### src/rtl/mem_port_arbiter_if.sv
// Signal bundle between the fetch/LSU requesters, the arbiter and the memory.
// master = requester/memory side, slave = arbiter side.
interface mem_port_arbiter_if #(
    parameter int MEM_AW = 11
);
    logic              i_f_req;
    logic [31:0]       i_f_addr;
    logic              o_f_gnt;
    logic              o_f_rvalid;
    logic [31:0]       o_f_rdata;

    logic              i_l_req;
    logic              i_l_wren;
    logic [31:0]       i_l_addr;
    logic [31:0]       i_l_wdata;
    logic [3:0]        i_l_mask;
    logic              o_l_gnt;
    logic              o_l_rvalid;
    logic [31:0]       o_l_rdata;
    logic              o_l_err;

    logic [MEM_AW-1:0] o_mem_addr;
    logic [31:0]       o_mem_wdata;
    logic [3:0]        o_mem_mask;
    logic              o_mem_wren;
    logic [31:0]       i_mem_rdata;

    logic              o_busy;

    modport master (
        output i_f_req, i_f_addr,
        output i_l_req, i_l_wren, i_l_addr, i_l_wdata, i_l_mask,
        output i_mem_rdata,
        input  o_f_gnt, o_f_rvalid, o_f_rdata,
        input  o_l_gnt, o_l_rvalid, o_l_rdata, o_l_err,
        input  o_mem_addr, o_mem_wdata, o_mem_mask, o_mem_wren,
        input  o_busy
    );

    modport slave (
        input  i_f_req, i_f_addr,
        input  i_l_req, i_l_wren, i_l_addr, i_l_wdata, i_l_mask,
        input  i_mem_rdata,
        output o_f_gnt, o_f_rvalid, o_f_rdata,
        output o_l_gnt, o_l_rvalid, o_l_rdata, o_l_err,
        output o_mem_addr, o_mem_wdata, o_mem_mask, o_mem_wren,
        output o_busy
    );
endinterface

### src/rtl/mem_port_arbiter.sv
// Two-port (fetch + load/store) arbiter onto a single-cycle memory, one access per 2 cycles.
// Define ARB_ROUND_ROBIN_EN for round-robin arbitration; default is fixed LSU priority.
module mem_port_arbiter #(
    parameter int MEM_AW = 11
) (
    input logic              i_clk,
    input logic              i_reset,
    mem_port_arbiter_if.slave bus
);

    typedef enum logic {
        IDLE   = 1'b0,
        ACCESS = 1'b1
    } state_t;

    state_t            state;
    state_t            state_next;

    logic [MEM_AW-1:0] req_addr;
    logic [31:0]       req_wdata;
    logic [3:0]        req_mask;
    logic              req_wren;
    logic              req_lsu;
    logic              req_err;

    logic              grant_f;
    logic              grant_l;
    logic              l_addr_err;
    logic [3:0]        mem_mask;
    logic              mem_wren;

    assign l_addr_err = |bus.i_l_addr[31:MEM_AW];

`ifdef ARB_ROUND_ROBIN_EN
    logic last_lsu;

    // On a tie, the port that was not served last wins.
    always_comb begin
        grant_f = 1'b0;
        grant_l = 1'b0;
        if (state == IDLE && i_reset) begin
            if (bus.i_l_req && bus.i_f_req) begin
                grant_l = !last_lsu;
                grant_f = last_lsu;
            end else begin
                grant_l = bus.i_l_req;
                grant_f = bus.i_f_req;
            end
        end
    end

    always_ff @(posedge i_clk) begin
        if (!i_reset) begin
            last_lsu <= 1'b0;
        end else if (grant_l || grant_f) begin
            last_lsu <= grant_l;
        end
    end
`else
    always_comb begin
        grant_f = 1'b0;
        grant_l = 1'b0;
        if (state == IDLE && i_reset) begin
            grant_l = bus.i_l_req;
            grant_f = bus.i_f_req && !bus.i_l_req;
        end
    end
`endif

    always_ff @(posedge i_clk) begin
        if (!i_reset) begin
            state <= IDLE;
        end else begin
            state <= state_next;
        end
    end

    // Errored LSU accesses keep the memory completely quiet.
    always_comb begin
        state_next = state;
        mem_mask   = 4'h0;
        mem_wren   = 1'b0;
        case (state)
            IDLE: begin
                if (grant_f || grant_l) begin
                    state_next = ACCESS;
                end
            end
            ACCESS: begin
                state_next = IDLE;
                if (!req_err) begin
                    mem_mask = req_lsu ? req_mask : 4'hF;
                    mem_wren = req_lsu && req_wren && i_reset;
                end
            end
            default: state_next = IDLE;
        endcase
    end

    always_ff @(posedge i_clk) begin
        if (!i_reset) begin
            req_addr  <= '0;
            req_wdata <= '0;
            req_mask  <= '0;
            req_wren  <= 1'b0;
            req_lsu   <= 1'b0;
            req_err   <= 1'b0;
        end else if (grant_l) begin
            req_addr  <= bus.i_l_addr[MEM_AW-1:0];
            req_wdata <= bus.i_l_wdata;
            req_mask  <= bus.i_l_mask;
            req_wren  <= bus.i_l_wren;
            req_lsu   <= 1'b1;
            req_err   <= l_addr_err;
        end else if (grant_f) begin
            req_addr  <= bus.i_f_addr[MEM_AW-1:0];
            req_wdata <= '0;
            req_mask  <= 4'hF;
            req_wren  <= 1'b0;
            req_lsu   <= 1'b0;
            req_err   <= 1'b0;
        end
    end

    // Read data is captured at the edge that ends ACCESS; rvalid shows it one cycle later.
    always_ff @(posedge i_clk) begin
        if (!i_reset) begin
            bus.o_f_rvalid <= 1'b0;
            bus.o_l_rvalid <= 1'b0;
            bus.o_l_err    <= 1'b0;
            bus.o_f_rdata  <= '0;
            bus.o_l_rdata  <= '0;
        end else begin
            bus.o_f_rvalid <= 1'b0;
            bus.o_l_rvalid <= 1'b0;
            if (state == ACCESS) begin
                if (req_lsu) begin
                    bus.o_l_rvalid <= 1'b1;
                    bus.o_l_err    <= req_err;
                    bus.o_l_rdata  <= (req_wren || req_err) ? 32'h0 : bus.i_mem_rdata;
                end else begin
                    bus.o_f_rvalid <= 1'b1;
                    bus.o_f_rdata  <= bus.i_mem_rdata;
                end
            end
        end
    end

    assign bus.o_f_gnt     = grant_f;
    assign bus.o_l_gnt     = grant_l;
    assign bus.o_mem_addr  = req_addr;
    assign bus.o_mem_wdata = req_wdata;
    assign bus.o_mem_mask  = mem_mask;
    assign bus.o_mem_wren  = mem_wren;
    assign bus.o_busy      = (state == ACCESS);

endmodule

### src/flat_wrapper.sv
// flat-port wrapper written by rule: the top's interface ports become plain ports
module mem_port_arbiter_flat 
#(
    parameter int MEM_AW = 11
)
  (i_clk, i_reset, bus_i_f_req, bus_i_f_addr, bus_i_l_req, bus_i_l_wren, bus_i_l_addr, bus_i_l_wdata, bus_i_l_mask, bus_i_mem_rdata, bus_o_f_gnt, bus_o_f_rvalid, bus_o_f_rdata, bus_o_l_gnt, bus_o_l_rvalid, bus_o_l_rdata, bus_o_l_err, bus_o_mem_addr, bus_o_mem_wdata, bus_o_mem_mask, bus_o_mem_wren, bus_o_busy);
  mem_port_arbiter_if #(.MEM_AW(MEM_AW)) bus_i ();
  input logic i_clk;
  input logic i_reset;
  input wire logic [$bits(bus_i.i_f_req)-1:0] bus_i_f_req;
  input wire logic [$bits(bus_i.i_f_addr)-1:0] bus_i_f_addr;
  input wire logic [$bits(bus_i.i_l_req)-1:0] bus_i_l_req;
  input wire logic [$bits(bus_i.i_l_wren)-1:0] bus_i_l_wren;
  input wire logic [$bits(bus_i.i_l_addr)-1:0] bus_i_l_addr;
  input wire logic [$bits(bus_i.i_l_wdata)-1:0] bus_i_l_wdata;
  input wire logic [$bits(bus_i.i_l_mask)-1:0] bus_i_l_mask;
  input wire logic [$bits(bus_i.i_mem_rdata)-1:0] bus_i_mem_rdata;
  output wire logic [$bits(bus_i.o_f_gnt)-1:0] bus_o_f_gnt;
  output wire logic [$bits(bus_i.o_f_rvalid)-1:0] bus_o_f_rvalid;
  output wire logic [$bits(bus_i.o_f_rdata)-1:0] bus_o_f_rdata;
  output wire logic [$bits(bus_i.o_l_gnt)-1:0] bus_o_l_gnt;
  output wire logic [$bits(bus_i.o_l_rvalid)-1:0] bus_o_l_rvalid;
  output wire logic [$bits(bus_i.o_l_rdata)-1:0] bus_o_l_rdata;
  output wire logic [$bits(bus_i.o_l_err)-1:0] bus_o_l_err;
  output wire logic [$bits(bus_i.o_mem_addr)-1:0] bus_o_mem_addr;
  output wire logic [$bits(bus_i.o_mem_wdata)-1:0] bus_o_mem_wdata;
  output wire logic [$bits(bus_i.o_mem_mask)-1:0] bus_o_mem_mask;
  output wire logic [$bits(bus_i.o_mem_wren)-1:0] bus_o_mem_wren;
  output wire logic [$bits(bus_i.o_busy)-1:0] bus_o_busy;
  assign bus_i.i_f_req = bus_i_f_req;
  assign bus_i.i_f_addr = bus_i_f_addr;
  assign bus_i.i_l_req = bus_i_l_req;
  assign bus_i.i_l_wren = bus_i_l_wren;
  assign bus_i.i_l_addr = bus_i_l_addr;
  assign bus_i.i_l_wdata = bus_i_l_wdata;
  assign bus_i.i_l_mask = bus_i_l_mask;
  assign bus_i.i_mem_rdata = bus_i_mem_rdata;
  assign bus_o_f_gnt = bus_i.o_f_gnt;
  assign bus_o_f_rvalid = bus_i.o_f_rvalid;
  assign bus_o_f_rdata = bus_i.o_f_rdata;
  assign bus_o_l_gnt = bus_i.o_l_gnt;
  assign bus_o_l_rvalid = bus_i.o_l_rvalid;
  assign bus_o_l_rdata = bus_i.o_l_rdata;
  assign bus_o_l_err = bus_i.o_l_err;
  assign bus_o_mem_addr = bus_i.o_mem_addr;
  assign bus_o_mem_wdata = bus_i.o_mem_wdata;
  assign bus_o_mem_mask = bus_i.o_mem_mask;
  assign bus_o_mem_wren = bus_i.o_mem_wren;
  assign bus_o_busy = bus_i.o_busy;
  mem_port_arbiter #(.MEM_AW(MEM_AW)) u_core (.i_clk(i_clk), .i_reset(i_reset), .bus(bus_i));
endmodule
### config.mk
export PLATFORM = asap7
export DESIGN_NAME = mem_port_arbiter_flat
export DESIGN_NICKNAME = d
export VERILOG_FILES = /design/src/rtl/mem_port_arbiter_if.sv /design/src/rtl/mem_port_arbiter.sv /design/src/flat_wrapper.sv
export SDC_FILE = /design/constraint.sdc
export NUM_CORES = 1
export LEC_CHECK = 0
export BUFFER_PORTS_ARGS = -buffer_cell BUFx3_ASAP7_75t_R
export CORE_MARGIN = 1
export CORE_UTILIZATION = 44
export CORNER = BC
export DETAILED_ROUTE_END_ITERATION = 8
export HOLD_SLACK_MARGIN = 12.0
export PLACE_DENSITY = 0.78
export SYNTH_ARGS = -nofsm -noshare
export SYNTH_HDL_FRONTEND = slang
export SYNTH_SLANG_ARGS = --single-unit
### constraint.sdc
# times in ps, capacitances in fF
create_clock -name i_clk -period 170 [get_ports i_clk]
set_input_delay 8.5 -clock i_clk [delete_from_list [all_inputs] [get_ports i_clk]]
set_output_delay 8.5 -clock i_clk [all_outputs]
set_load 1 [all_outputs]
==> flow_summary.toml, run 1 <==
[sta]
fmax_mhz = 5180
hold_viol = 0
relSlewSlack_pct = 67.0
worst_pin_slew_ps = 106
period_minus_slack_ps = 193
slew_viol_final = 0
setup_viol = 57
rsz0062_at_grt = "true"
finalClockSkew_ps = 3.32
finalCritPeriodShare_pct = 113
worst_hold_slack_ps = 13.7
setup_ws_ps = -22.9

[synth]
async_flop_share_pct = 0
synth_seq_cells = 118
syn_inst = 560
synth_fp_nets = 697
yosys_most_used_dff = "DFFHQNx1"
synthesis.area_um2 = 72.2
ys_types = 27
synth_top_area_share_pct = 47.6
ys_seq_area_share_pct = 47.6
yosys_warnings = 1
syn_avg_cell_area_um2 = 0.129
synth_area_leaders = "DFFHQNx1 48%, AND2x2 8.6%, INVx1 7.2%"
synth.largest_area_cell = "DFFHQNx1"

[clocking]
clock_latency_ps = 61
tritoncts = "built"
numCtsBuffers = 17
cts.sinks = 118
clockBufferDepth = 2
h-tree-depth = 4
cts_root_buffer = "BUFx4"
cts.reportedPaths.clkPinSlew_ps = 11

[global_route]
grt_overflow = 0
grt_first_pass_wirelength_um = 3270
grtUsageTotal_pct = 11.8
grt_max_degree = 66
first_global_vias = 6902

[floorplanning]
start_util_pct = 44.7
die_h_um = 14.8
dieArea_um2 = 219
core-area_um2 = 162
io_pins = 255
fp-row-count = 47
die-width_um = 14.8

[layout]
fillers = 566
multi_input_area_um2 = 29.0
n_antenna_cell = 0
syn2layout_area_growth_pct = 81.8
layout-drive-gt1-share_pct = 70.2
final_util_pct = 81.2
fin_area_um2 = 131
seq_area_um2 = 34.4
final_net_count = 1329

[power]
p_per_area_nw_per_um2 = 25900
ir_drop_mv = 10.6
p_leak_nw = 88.5

[placed_design]
gp_congestion = 0.586
dp_hpwl_um = 1310
place_worst_setup_slack_ps = 6.07
portBuffers = 233
placed_cell_area_um2 = 93.5

[worst_hold_path]
worstHoldStart = "bus_i_f_addr[7]"
hold_class = "in2reg"
whs_endpoint = "u_core.bus.o_mem_addr[7]"
hold_depth = 6

[critical_path]
r2r-end = "u_core.req_mask[0]"
cp-end-kind = "register"
crit_type = "reg2reg"
cp_slowest_cell = "DFFHQNx1"
path_cells = "BUFx3 -> AND2x4 -> BUFx3 -> BUFx6f -> OAI21x1 -> INVx3 -> OA21x2 -> OA21x2"
r2r_start = "u_core.bus.o_busy"
cp.depth = 8
critPathMaxFanout = 16
rr_worst_depth = 8
path_buf_inv = 4
cp_data_arrival_time_ps = 244
critPathRequiredTime_ps = 221
crit_family = "buffers and inverters"
worst_setup_path_start_kind = "register"
r2r_slack_ps = -23
critical_path.max_stage_delay_ps = 40

[run]
maxCapViolations = 0

[routing]
wl_per_cell_um = 2.12
avgViaCountPerCell = 6.41
wl_um = 2750
final_antenna_net_count = 0
drt_iter0_drc = 206
remaining_drc_errors = 0
dr.pass1.iters = 4
vias = 8327

[outcome]
status = "finished, violations left"
violations = "setup timing"
## cell families after synthesis
logic type / after synthesis / share of synthesized area [%]
flip-flops: 118 / 47.6
AND/OR/NAND/NOR: 95 / 12.5
AO/OA/AOI/OAI: 181 / 27.3
buffers and inverters: 166 / 12.5
## power breakdown
| group | total, mW | internal [mW] | leakage, nW | switching [mW] |
|---|---|---|---|---|
| combinational | 0.740 | 0.460 | 63.0 | 0.280 |
| clock | 1.51 | 1.02 | 6.18 | 0.481 |
| sequential | 1.15 | 1.13 | 19.3 | 0.0201 |
| total | 3.40 | 2.62 | 88.5 | 0.780 |
## how the worst max path moves through the flow
stage	startpoint	endpoint	slack [ps]
global route	u_core.bus.o_busy	u_core.req_mask[0]	-25
finish	u_core.bus.o_busy	u_core.req_mask[0]	-23
global placement	u_core.req_lsu	u_core.bus.o_f_rdata[25]	8
floorplan	u_core.bus.o_busy	u_core.bus.o_mem_wdata[22]	6
CTS	u_core.bus.o_busy	bus_o_mem_wren	-19
detailed placement	u_core.bus.o_busy	u_core.bus.o_l_rdata[19]	6
## cell usage in the layout, fill, tap and decap left out, types with 5 or more instances in the layout
cell / Yosys / layout
BUFx12: 0 / 5
AND2x4: 9 / 10
AO22x1: 32 / 32
BUFx2: 38 / 387
BUFx6f: 1 / 10
BUFx3: 2 / 255
OA211x2: 34 / 34
AO21x1: 46 / 46
DFFHQNx1: 118 / 117
BUFx10: 0 / 17
INVx1: 119 / 118
OA21x2: 34 / 34
AO32x1: 33 / 33
AND2x2: 71 / 70
## synth_stat cells (3+ instances only)
library cell	instances
AND3x1	3
OA21x2	34
DFFHQNx1	118
OR4x1	3
OA211x2	34
AO22x1	32
INVx1	119
AO32x1	33
BUFx2	38
AND2x2	71
BUFx4f	3
AO21x1	46
AND2x4	9
## registers in the layout (all words and copies together) (netlist names)
name / count
u_core.bus.o_busy: 1
u_core.bus.o_f_rdata: 32
u_core.bus.o_f_rvalid: 1
u_core.bus.o_l_err: 1
u_core.bus.o_l_rdata: 32
u_core.bus.o_l_rvalid: 1
u_core.bus.o_mem_addr: 11
u_core.bus.o_mem_wdata: 32
u_core.req_err: 1
u_core.req_lsu: 1
u_core.req_mask: 4
u_core.req_wren: 1
## worst register-to-register path, stage delays in order, from the launching register on
cell      delay, ps
DFFHQNx1         40
BUFx3            17
AND2x4           18
BUFx3            15
BUFx6f           11
OAI21x1          17
INVx3            24
OA21x2           26
OA21x2           16
## metal layers
metal  track usage [%]  part of all wire (%)  vias to the layer above  wire length [um]
M1                   -                     -                     3120                 -
M2                22.2                    29                     4257               806
M3                24.6                    52                      774              1440
M4                6.52                    13                      176               356
M5                4.34                   5.6                        0               153
M6                   0                     0                        0                 0
M7                   0                     0                        -                 0
## area by class of cell
class / count / share of cell area, %
Timing Repair Buffer: 658 / 40.5
Sequential cell: 118 / 26.2
Multi-Input combinational cell: 276 / 22.1
Clock buffer: 27 / 4.60
Inverter: 121 / 4.12
Tap cell: 94 / 2.09
Clock inverter: 5 / 0.333
## repair_timing
item / CTS / global route
endpoints found under the setup margin: 8 / 89
gates cloned: 2 / 1
setup buffers: 7 / 12
hold buffers: 181 / 205
endpoints found under the hold margin: 118 / 57
pin swaps: 24 / 0
resized for setup: 15 / 14
## stage by stage
step	cells	total power, mW	TNS, ps
finish	1299	3.40	-958
global route	1299	3.46	-1109
floorplan	560	1.47	0
CTS	1081	3.24	-221
detailed placement	859	1.66	0
global placement	859	1.65	0
Power figures use the tool's default switching activity.
==> run 2, diff against run 1 <==
==> constraint.sdc (replaced) <==
# times in ps, capacitances in fF
create_clock -name i_clk -period 170 [get_ports i_clk]
set_input_delay 34 -clock i_clk [delete_from_list [all_inputs] [get_ports i_clk]]
set_output_delay 34 -clock i_clk [all_outputs]
set_load 1 [all_outputs]
==> run 2 against run 1 <==
Net effect:
- the run still ends with setup timing unresolved
- combinational power shrank 14%
- final cell count is 16% lower
- sequential power hardly changed
- sequential share of layout area is 3.2 points higher
- flip-flop and latch count is the same
- critical endpoint is now u_core.bus.o_mem_wdata[16]
==> flow_summary.toml, run 2 (synthesis gave the netlist of run 1 again) <==
[outcome]
status = "finished, violations left"
violations = "setup timing"

[critical_path]
crit_family = "buffers and inverters"
r2r_slack_ps = -37
cp-end-kind = "register"
cp_slowest_cell = "DFFHQNx2"
cp.depth = 9
cp_data_arrival_time_ps = 263
worst_path_most_repeated_cell = "BUFx3"
r2r_start = "u_core.bus.o_busy"
critical_path.max_stage_delay_ps = 46
critPathRequiredTime_ps = 227
crit_type = "reg2reg"
rr_worst_depth = 9
path_buf_inv = 5
path_cells = "BUFx3 -> AND2x4 -> BUFx3 -> BUFx3 -> OAI21x1 -> BUFx3 -> BUFx4f -> AO32x1 -> AND2x2"
worst_setup_path_start_kind = "register"
critPathMaxFanout = 8
r2r-end = "u_core.bus.o_mem_wdata[16]"

[floorplanning]
start_util_pct = 44.7
io_pins = 255
fp-row-count = 47
die-width_um = 14.8
dieArea_um2 = 219
die_h_um = 14.8
core-area_um2 = 162

[routing]
remaining_drc_errors = 0
avgViaCountPerCell = 6.57
wl_um = 2270
wl_per_cell_um = 2.07
vias = 7203
drt_iter0_drc = 229
final_antenna_net_count = 0
dr.pass1.iters = 4

[layout]
layout-drive-gt1-share_pct = 66.8
final_net_count = 1127
syn2layout_area_growth_pct = 62.0
fillers = 672
mostFrequentLayoutCell = "BUFx3"
layout_common_cells = "260 x BUFx3, 175 x BUFx2, 117 x INVx1, 116 x DFFHQNx1, 70 x AND2x2"
n_antenna_cell = 0
final_util_pct = 72.3

[sta]
setup_viol = 89
finalClockSkew_ps = 2.67
fmax_mhz = 4840
rsz0062_at_grt = "true"
hold_viol = 0
setup_ws_ps = -36.6
worst_pin_slew_ps = 61.7
relSlewSlack_pct = 80.7
period_minus_slack_ps = 207
slew_viol_final = 0
finalCritPeriodShare_pct = 122

[clocking]
h-tree-depth = 4
clockBufferDepth = 2
cts_root_buffer = "BUFx4"
clock_latency_ps = 60
tritoncts = "built"
cts.reportedPaths.clkPinSlew_ps = 11
cts.sinks = 118
numCtsBuffers = 17

[worst_hold_path]
whs_endpoint = "u_core.bus.o_mem_wdata[6]"
hold_depth = 4
worstHoldStart = "bus_i_l_wdata[6]"
hold_class = "in2reg"

[global_route]
first_global_vias = 6830
grt_first_pass_wirelength_um = 3210
grtUsageTotal_pct = 11.5
grt_overflow = 0
grt_max_degree = 44

[placed_design]
gp_congestion = 0.589
portBuffers = 233
dp_hpwl_um = 1330

[run]
maxCapViolations = 0

[power]
ir_drop_mv = 11.6
p_total_mw = 3.19
p_leak_nw = 81.1
p_per_area_nw_per_um2 = 27300
==> run 2: cell types whose count changed in the layout (fill, tap and decap cells not counted), moves of 4 or more <==
cell / change
AO22x2: +23
BUFx4f: +5
BUFx2: -212
AO22x1: -23
BUFx3: +5
BUFx6f: +4
==> run 2: power breakdown <==
group / internal (mW) / switching [mW]
logic: 0.391 / 0.247
registers: 1.13 / 0.0191
clock network: 0.958 / 0.445
==> run 2: routing by layer <==
metal	global-route usage [%]	wire, um	vias to the layer above
M1	-	-	2716
M2	21.6	708	3686
M3	23.9	1120	658
M4	6.16	313	143
M5	4.82	132	0
M6	0	0	0
M7	0	0	-
==> run 2: worst max path at each step <==
stage	start	endpoint	slack, ps
2_1_floorplan	u_core.bus.o_busy	u_core.bus.o_mem_wdata[22]	6
3_3_place_gp	u_core.bus.o_busy	u_core.bus.o_l_rdata[29]	0.2
3_5_place_dp	u_core.bus.o_busy	u_core.bus.o_l_rdata[4]	-3
4_1_cts	u_core.bus.o_busy	bus_o_l_gnt	-37
5_1_grt	u_core.bus.o_busy	bus_o_l_gnt	-43
6_report	u_core.bus.o_busy	u_core.bus.o_mem_wdata[16]	-37
==> run 2: layout make-up <==
type,count,area (um2),area share (%)
inverters,121,5.41,4.62
multi-input cells,276,29.4,25.1
well taps,94,2.74,2.34
repair buffers,455,38.8,33.2
repair inverters,1,0.0875,0.0748
flip-flops and latches,118,34.4,29.4
clock inverters,2,0.146,0.125
clock buffers,30,5.90,5.05
==> run 2: worst reg2reg max path: cells and delay by family (launching register included) <==
kind	cells	stage delay, ps
DFF	1	46
and+or+nand+nor	2	32
AOI/OAI and AO/OA	2	45
buffers and inverters	5	81
==> run 2: metrics by stage <==
| stage | worst slack, ps | hold slack, ps | instances | TNS (ps) | cell area (um2) |
|---|---|---|---|---|---|
| after floorplan | 5.72 | 39.6 | 560 | 0 | 72.2 |
| after global placement | 0.205 | 50.2 | 861 | 0 | 93.8 |
| final | -36.6 | 13.4 | 1097 | -1895 | 117 |
| after global routing | -43.0 | 12.0 | 1097 | -2236 | 117 |
| after CTS | -37.5 | 12.1 | 1054 | -833 | 112 |
| after detailed placement | -2.63 | 50.3 | 861 | -42.2 | 93.8 |
==> run 2: what timing repair did <==
action	4_1_cts	5_1_grt
setup endpoints to repair	8	121
gates resized for setup	11	56
setup buffers	8	17
endpoints found under the hold margin	114	18
gates cloned	1	10
hold buffers	153	20
pin swaps	24	15
